<file path="config.mk">
export PLATFORM = ihp-sg13g2
export DESIGN_NAME = disp_stream_ctrl
export DESIGN_NICKNAME = d
export VERILOG_FILES = /design/src/rtl/disp_pkg.sv /design/src/rtl/disp_stream_ctrl.sv
export SDC_FILE = /design/constraint.sdc
export NUM_CORES = 1
export LEC_CHECK = 0
export ABC_CLOCK_PERIOD_IN_PS = 1700
export BUFFER_PORTS_ARGS = -buffer_cell sg13g2_buf_1
export CAP_MARGIN = 20
export CORE_UTILIZATION = 40
export CTS_BUF_LIST = sg13g2_buf_4 sg13g2_buf_8 sg13g2_buf_16
export CTS_CLUSTER_SIZE = 6
export DETAILED_ROUTE_END_ITERATION = 10
export MAX_ROUTING_LAYER = Metal4
export PLACE_DENSITY_LB_ADDON = 0.2
export SLEW_MARGIN = 25
export SYNTH_ARGS = -nofsm -noshare
export SYNTH_HDL_FRONTEND = slang
export SYNTH_SLANG_ARGS = --single-unit
</file>
<file path="constraint.sdc">
create_clock -name clk -period 1.7 [get_ports clk]
set_input_delay 0.425 -clock clk [delete_from_list [all_inputs] [get_ports clk]]
set_output_delay 0.425 -clock clk [all_outputs]
set_load 0.02 [all_outputs]
</file>
<file path="src/rtl/disp_pkg.sv">
// Shared types for the display byte sequencer: state encoding, init length and init ROM.
// The init ROM and INIT states exist only when DISP_INIT_SEQ_EN is defined.
package disp_pkg;

    localparam logic [2:0] ENC_RST_HOLD  = 3'd0;
    localparam logic [2:0] ENC_RST_WAIT  = 3'd1;
    localparam logic [2:0] ENC_INIT_SEND = 3'd2;
    localparam logic [2:0] ENC_INIT_WAIT = 3'd3;
    localparam logic [2:0] ENC_READY     = 3'd4;
    localparam logic [2:0] ENC_FB_FETCH  = 3'd5;
    localparam logic [2:0] ENC_FB_SEND   = 3'd6;
    localparam logic [2:0] ENC_FB_WAIT   = 3'd7;

    typedef enum logic [2:0] {
        RST_HOLD  = ENC_RST_HOLD,
        RST_WAIT  = ENC_RST_WAIT,
`ifdef DISP_INIT_SEQ_EN
        INIT_SEND = ENC_INIT_SEND,
        INIT_WAIT = ENC_INIT_WAIT,
`endif
        READY     = ENC_READY,
        FB_FETCH  = ENC_FB_FETCH,
        FB_SEND   = ENC_FB_SEND,
        FB_WAIT   = ENC_FB_WAIT
    } state_t;

    localparam int INIT_LEN = 25;

`ifdef DISP_INIT_SEQ_EN
    // SSD1306 128x64 bring-up: display off, clocking, mux, offset, charge pump,
    // horizontal addressing, remap, COM config, contrast, precharge, VCOMH, display on.
    function automatic logic [7:0] init_rom(input logic [4:0] idx);
        case (idx)
            5'd0:    init_rom = 8'hAE;
            5'd1:    init_rom = 8'hD5;
            5'd2:    init_rom = 8'h80;
            5'd3:    init_rom = 8'hA8;
            5'd4:    init_rom = 8'h3F;
            5'd5:    init_rom = 8'hD3;
            5'd6:    init_rom = 8'h00;
            5'd7:    init_rom = 8'h40;
            5'd8:    init_rom = 8'h8D;
            5'd9:    init_rom = 8'h14;
            5'd10:   init_rom = 8'h20;
            5'd11:   init_rom = 8'h00;
            5'd12:   init_rom = 8'hA1;
            5'd13:   init_rom = 8'hC8;
            5'd14:   init_rom = 8'hDA;
            5'd15:   init_rom = 8'h12;
            5'd16:   init_rom = 8'h81;
            5'd17:   init_rom = 8'hCF;
            5'd18:   init_rom = 8'hD9;
            5'd19:   init_rom = 8'hF1;
            5'd20:   init_rom = 8'hDB;
            5'd21:   init_rom = 8'h40;
            5'd22:   init_rom = 8'hA4;
            5'd23:   init_rom = 8'hA6;
            5'd24:   init_rom = 8'hAF;
            default: init_rom = 8'h00;
        endcase
    endfunction
`endif

endpackage

</file>
<file path="src/rtl/disp_stream_ctrl.sv">
// Byte sequencer feeding spi_master: display reset pulse, optional init commands
// (DISP_INIT_SEQ_EN), then one framebuffer stream per frame request.
//
// state     | meaning
// RST_HOLD  | disp_res_n low for RST_CYCLES
// RST_WAIT  | disp_res_n high, settle for RST_CYCLES
// INIT_SEND | launch init command byte idx (dc=0)
// INIT_WAIT | wait spi_done for the command byte
// READY     | idle; accept frame_req or pending request
// FB_FETCH  | framebuffer read latency cycle
// FB_SEND   | launch framebuffer byte (dc=1)
// FB_WAIT   | wait spi_done for the data byte
module disp_stream_ctrl
    import disp_pkg::*;
#(
    parameter int          FB_BYTES   = 1024,
    parameter logic [15:0] RST_CYCLES = 16'd50000,
    parameter int          FB_AW      = 10
) (
    input  logic             clk,
    input  logic             reset,
    input  logic             frame_req,
    output logic [FB_AW-1:0] fb_addr,
    input  logic [7:0]       fb_data,
    output logic             spi_start,
    output logic [7:0]       spi_data,
    input  logic             spi_done,
    output logic             dc,
    output logic             disp_res_n,
    output logic             init_done,
    output logic             busy,
    output logic             frame_done
);

    state_t      state, state_nx;
    logic [15:0] cnt;
    logic        cnt_tc;
    logic        pending;
    logic        fb_last;
    logic        frame_go;
`ifdef DISP_INIT_SEQ_EN
    logic [4:0]  idx;
    logic        idx_last;
    assign idx_last = (idx == 5'(INIT_LEN - 1));
`endif

    assign cnt_tc     = (cnt == RST_CYCLES - 16'd1);
    assign fb_last    = (fb_addr == FB_AW'(FB_BYTES - 1));
    assign frame_go   = frame_req || pending;
    assign disp_res_n = (state != RST_HOLD);
    assign busy       = (state != READY);

    always_ff @(posedge clk or posedge reset) begin
        if (reset) state <= RST_HOLD;
        else       state <= state_nx;
    end

    always_comb begin
        state_nx = state;
        case (state)
            RST_HOLD:  if (cnt_tc) state_nx = RST_WAIT;
`ifdef DISP_INIT_SEQ_EN
            RST_WAIT:  if (cnt_tc) state_nx = INIT_SEND;
            INIT_SEND: state_nx = INIT_WAIT;
            INIT_WAIT: if (spi_done) state_nx = idx_last ? READY : INIT_SEND;
`else
            RST_WAIT:  if (cnt_tc) state_nx = READY;
`endif
            READY:     if (frame_go) state_nx = FB_FETCH;
            FB_FETCH:  state_nx = FB_SEND;
            FB_SEND:   state_nx = FB_WAIT;
            FB_WAIT:   if (spi_done) state_nx = fb_last ? READY : FB_FETCH;
            default:   state_nx = RST_HOLD;
        endcase
    end

    always_ff @(posedge clk or posedge reset) begin
        if (reset) begin
            cnt        <= '0;
            pending    <= 1'b0;
            fb_addr    <= '0;
            spi_start  <= 1'b0;
            spi_data   <= '0;
            dc         <= 1'b0;
            init_done  <= 1'b0;
            frame_done <= 1'b0;
`ifdef DISP_INIT_SEQ_EN
            idx        <= '0;
`endif
        end else begin
            spi_start  <= 1'b0;
            frame_done <= 1'b0;

            // A READY cycle always consumes any pending request.
            if (state == READY)  pending <= 1'b0;
            else if (frame_req)  pending <= 1'b1;

            case (state)
                RST_HOLD: cnt <= cnt_tc ? 16'd0 : cnt + 16'd1;
                RST_WAIT: begin
                    cnt <= cnt_tc ? 16'd0 : cnt + 16'd1;
`ifndef DISP_INIT_SEQ_EN
                    if (cnt_tc) init_done <= 1'b1;
`endif
                end
`ifdef DISP_INIT_SEQ_EN
                INIT_SEND: begin
                    dc        <= 1'b0;
                    spi_data  <= init_rom(idx);
                    spi_start <= 1'b1;
                end
                INIT_WAIT: begin
                    if (spi_done) begin
                        idx <= idx + 5'd1;
                        if (idx_last) init_done <= 1'b1;
                    end
                end
`endif
                READY:   if (frame_go) fb_addr <= '0;
                FB_SEND: begin
                    dc        <= 1'b1;
                    spi_data  <= fb_data;
                    spi_start <= 1'b1;
                end
                FB_WAIT: begin
                    if (spi_done) begin
                        if (fb_last) frame_done <= 1'b1;
                        else         fb_addr    <= fb_addr + FB_AW'(1);
                    end
                end
                default: ;
            endcase
        end
    end

endmodule
</file>
==> results of run 1 <==
==> state kept, by name, summed over array words and instances, names as in the netlist <==
signal / count
cnt: 16
fb_addr: 10
spi_data: 8
state: 3
dc: 1
frame_done: 1
init_done: 1
pending: 1
spi_start: 1
==> cell type report <==
| type | count | area (um2) | share of cell area |
|---|---|---|---|
| Inverter | 8 | 43.55 | 0.009832 |
| Clock inverter | 6 | 32.66 | 0.007374 |
| Multi-Input combinational cell | 164 | 1793 | 0.4048 |
| Sequential cell | 42 | 2058 | 0.4646 |
| Timing Repair Buffer | 51 | 372.0 | 0.08398 |
| Clock buffer | 9 | 130.6 | 0.02950 |
==> synth_stat cells (5+ instances only) <==
cell	count
and3_1	5
a221oi_1	7
nand4_1	13
and4_1	7
nand3_1	13
dfrbpq_1	42
inv_1	8
a21oi_1	9
o21ai_1	9
xnor2_1	10
nand2_1	15
nor2b_1	8
nor2_1	21
and2_1	5
buf_2	5
mux2_1	14
==> cell families after synthesis <==
family,Yosys count,share of synthesized area
mux,14,0.06315
simple gates,109,0.2612
buf+inv,19,0.04285
compound gates,29,0.07802
xor+xnor,12,0.04330
flops,42,0.5115
==> power by group <==
part,internal [mW],switching (mW)
registers,1.32,0.00232
clock network,0.205,0.225
logic,0.00925,0.0196
==> worst paths after layout <==
| kind | to | slack [ns] | cells after the start |
|---|---|---|---|
| max | busy | 0.20 | 4 |
| max reg2reg | spi_data[4] | 0.44 | 5 |
| min reg2reg | init_done | 0.29 | 1 |
| max in group asynchronous | fb_addr[9] | 0.78 | 4 |
| min | init_done | 0.29 | 1 |
| min in group asynchronous | spi_data[2] | 0.45 | 2 |
==> through the flow <==
step / instance area [um2] / instances
floorplan: 4023 / 225
global placement: 4266 / 265
detailed placement: 4266 / 265
CTS: 4429 / 280
global route: 4429 / 280
finish: 4429 / 280
==> metal layers <==
| layer | up-vias | part of all wire | wire, um |
|---|---|---|---|
| Metal1 | 938 | - | - |
| Metal4 | 0 | 0.0076 | 51 |
| Metal5 | - | 0 | 0 |
| Metal2 | 786 | 0.54 | 3616 |
| Metal3 | 14 | 0.46 | 3068 |
==> flow_summary.yaml, run 1 <==
timing:
  fin_setup_tns_ns: 0
  setup_slack_ns: 0.2026
  rsz0062_at_grt: "false"
  min_period_over_period: 0.8808
  max_clock_freq_mhz: 667.8
  skew_ns: 0.004691
  maxSlewViolCount: 0
  max_slew_margin: 0.8506
  fanout_violations: 0
  setup_viol: 0
  tightest_slew_ns: 0.3745
  fin_hold_ws_ns: 0.2892
  hold_viol_final: 0
  fin_crit_ns: 1.497
placed_design:
  hpwl_um: 5216
  pre_cts_slack_ns: 0.3595
  place.gp.congestion: 0.5951
  io_buffer_count: 35
power:
  cellPowerDensity_nw_per_um2: 401.4
  leakagePower_nw: 345.9
  ir_worst_vdd_mv: 2.817
  total_power_mw: 1.778
min_path:
  holdCritStartpoint: "init_done"
  hold_path_class: "reg2reg"
cells_and_area:
  syn_to_final_growth_pct: 10.10
  diodes: 0
  final_cell_mix: "buf_1, dfrbpq_1, nor2_1"
  n_fill_cell: 624
  nets: 288
  layout_commonest_cell: "buf_1"
  drive_above_1_share: 0.06429
  fin_util: 0.4514
run_status:
  status: "completed"
floorplan:
  core-area_um2: 9812
  start_util: 0.4099
  die_w_um: 135.3
  pin_count: 36
  tap_cells: 0
  die_height_um: 135.3
  dieArea_um2: 18300
  row_count: 26
global_route:
  metal2_usage: 0.1404
  grt.busiest_layer: "Metal2"
  grtUsagemetal4: 0
  grt_overflow_total: 0
  grt_usage: 0.07712
  antenna_found_initial: 0
  grt_pass1_vias: 1785
  grt_pass1_wl_um: 11130
  grt.metal3_usage: 0.08769
  grt_max_degree: 9
clocking:
  cts_tree: "done"
  ctsHtreeMaxLevel: 3
  cts_buffer_depth: 2
  cts_inserted_buffers: 9
  post-cts-setup-buffers: 0
  clock_latency_ns: 0.23
  ctsHoldBuffers: 0
  clkSinkCount: 42
  cts-root-buf: "buf_4"
  clkSlewWorstSetupHoldPaths_ns: 0.05
  cts_resized: 0
critical_path:
  critPathLaunch: "state[2]"
  max_stage_delay_ns: 0.23
  worstPathArrival_ns: 1.07
  cp_cell_sequence: "buf_1 > buf_1 > nand2_1 > buf_1"
  path_class: "reg2out"
  r2r-start: "state[2]"
  startpoint_type: "flip-flop"
  cpLargestDelayFamily: "buffers and inverters"
  slowest_stage: "dfrbpq_1"
  path_max_fanout: 8
  cp_num_buf_inv: 3
  crit_path_end_kind: "output pin"
  required_ns: 1.27
  crit_top_cell: "buf_1"
yosys:
  synth_area_leaders: "dfrbpq_1, mux2_1, nor2_1"
  ys_ff_latch: 42
  syn_area_per_cell_um2: 17.88
  syn_nets: 237
  yosysTopAreaCellShare: 0.5115
  syn_inst: 225
  netlist_area_um2: 4023
  synthFlopType: "dfrbpq_1"
  yosys_warnings: 1
  synth.largest_area_cell: "dfrbpq_1"
  synth_cell_type_count: 30
  yosysSeqAreaShare: 0.5115
routing:
  drt_iter0_markers: 61
  route.detailed.drc: 0
  wl_um: 6736
  wl_per_cell_um: 24.06
  num_vias: 1738
  drt_pass1_iterations: 4
  ant_nets: 0
  vias_per_cell: 6.207
run:
  maxCapViolCount: 0
No activity file was read; power rests on OpenSTA's default activity.
==> inputs of run 2 (changes only) <==
- PLACE_DENSITY_LB_ADDON: 0.2 -> 0.12
- REMOVE_ABC_BUFFERS: not set -> 1
==> run 2 against run 1 <==
  * Global-route usage is 0.070 points lower
  * Routed wire length up 0.55%
  * Core utilization unchanged
  * Largest power group unchanged
  * Final cell count is the same
  * Sequential share of layout area is the same
  * Worst hold slack improved by 0.010 ns
  * Clock power rose by 1%
==> flow_summary.yaml, run 2 (synthesis results as in run 1) <==
routing:
  drt_iter0_markers: 86
  wl_per_cell_um: 24.19
  route.detailed.drc: 0
  vias_per_cell: 6.389
  drt_pass1_iterations: 4
  num_vias: 1789
  wl_metal2_um: 3230
  wl_metal4_um: 136
  ant_nets: 0
  wl_um: 6773
  wl_metal3_um: 3406
timing:
  min_period_over_period: 0.8270
  setup_viol: 0
  skew_ns: 0.004180
  fin_hold_ws_ns: 0.2993
  tightest_slew_ns: 0.3611
  fin_setup_tns_ns: 0
  max_slew_margin: 0.8560
  maxSlewViolCount: 0
  hold_viol_final: 0
  fin_crit_ns: 1.406
  fanout_violations: 0
  max_clock_freq_mhz: 711.2
  rsz0062_at_grt: "false"
floorplan:
  dieArea_um2: 18300
  row_count: 26
  core-area_um2: 9812
  die_w_um: 135.3
  pin_count: 36
  start_util: 0.4099
  tap_cells: 0
  die_height_um: 135.3
min_path:
  hold_depth: 1
  holdCritStartpoint: "cnt[3]"
  hold_path_class: "reg2reg"
  min_to: "cnt[3]"
placed_design:
  place.gp.congestion: 0.5705
  io_buffer_count: 35
  hpwl_um: 5058
cells_and_area:
  nets: 288
  largest_register_ffs: 16
  syn_to_final_growth_pct: 10.10
  regMostFlops: "cnt"
  top_regs: "cnt: 16 flops, fb_addr: 10 flops, spi_data: 8 flops"
  final_cell_mix: "buf_1, dfrbpq_1, nor2_1"
  layout_commonest_cell: "buf_1"
  fin_util: 0.4514
  drive_above_1_share: 0.06429
  n_fill_cell: 588
  diodes: 0
clocking:
  clkSlewWorstSetupHoldPaths_ns: 0.04
  ctsHtreeMaxLevel: 3
  cts_inserted_buffers: 9
  post-cts-setup-buffers: 0
  clkSinkCount: 42
  cts_tree: "done"
  clock_latency_ns: 0.23
  ctsHoldBuffers: 0
  cts_buffer_depth: 2
  cts-root-buf: "buf_4"
  cts_resized: 0
power:
  cellPowerDensity_nw_per_um2: 402.7
  ir_worst_vdd_mv: 2.105
  leakagePower_nw: 352.6
critical_path:
  r2r_cells: 6
  startpoint_type: "flip-flop"
  max_stage_delay_ns: 0.22
  cp_cell_sequence: "buf_1 > nor2_2 > nand2_1 > buf_1"
  slowest_stage: "dfrbpq_1"
  r2r_end: "fb_addr[9]"
  worstPathArrival_ns: 0.98
  required_ns: 1.27
  r2r-start: "state[1]"
  path_max_fanout: 6
  crit_path_end_kind: "output pin"
  crit_top_cell: "buf_1"
  rrSetupSlack_ns: 0.46
  path_class: "reg2out"
run:
  maxCapViolCount: 0
global_route:
  grt_overflow_total: 0
  antenna_found_initial: 0
  grt_max_degree: 9
  grt_pass1_wl_um: 11100
  grt_usage: 0.07641
  grt_pass1_vias: 1886
run_status:
  status: "completed"
==> run 2: cell counts in the layout (fill, tap and decap cells not counted) <==
Identical to the previous run, type by type.
==> run 2: final cells by class <==
class	count	area [um2]	share of cell area
Sequential cell	42	2058	0.4646
Inverter	8	43.55	0.009832
Timing Repair Buffer	51	372.0	0.08398
Clock inverter	6	32.66	0.007374
Clock buffer	9	130.6	0.02950
Multi-Input combinational cell	164	1793	0.4048
==> run 2: worst max path at each step <==
stage	startpoint	end	slack [ns]
6_report	state[1]	busy	0.29
5_1_grt	state[1]	busy	0.19
4_1_cts	state[1]	busy	0.28
2_1_floorplan	reset	cnt[0]	0.34
3_3_place_gp	frame_req	fb_addr[5]	0.34
3_5_place_dp	frame_req	fb_addr[5]	0.33
==> run 2: metrics by stage <==
stage	instance area (um2)	setup WS, ns	std cells	power, mW
floorplan	3894	0.3350	214	1.350
global placement	4266	0.3384	265	1.365
detailed placement	4266	0.3289	265	1.365
CTS	4429	0.2807	280	1.806
global route	4429	0.1950	280	1.849
finish	4429	0.2940	280	1.783
==> run 2: per-layer routing <==
layer   vias up  global-route usage  share of wire
Metal3       35             0.09917           0.50
Metal1      942                   -              -
Metal2      812              0.1218           0.48
Metal5        -                   -              0
Metal4        0            0.001293          0.020
==> run 2: worst max-delay path, delay by kind of cell (launching register included) <==
family	cells	cell delay, ns
buffers and inverters	2	0.27
and+or+nand+nor	2	0.26
DFF	1	0.22
==> run 2: report_power, final <==
part / switching, mW / total [mW] / internal [mW]
logic: 0.0193 / 0.0286 / 0.00927
clock network: 0.231 / 0.436 / 0.205
registers: 0.00233 / 1.32 / 1.32
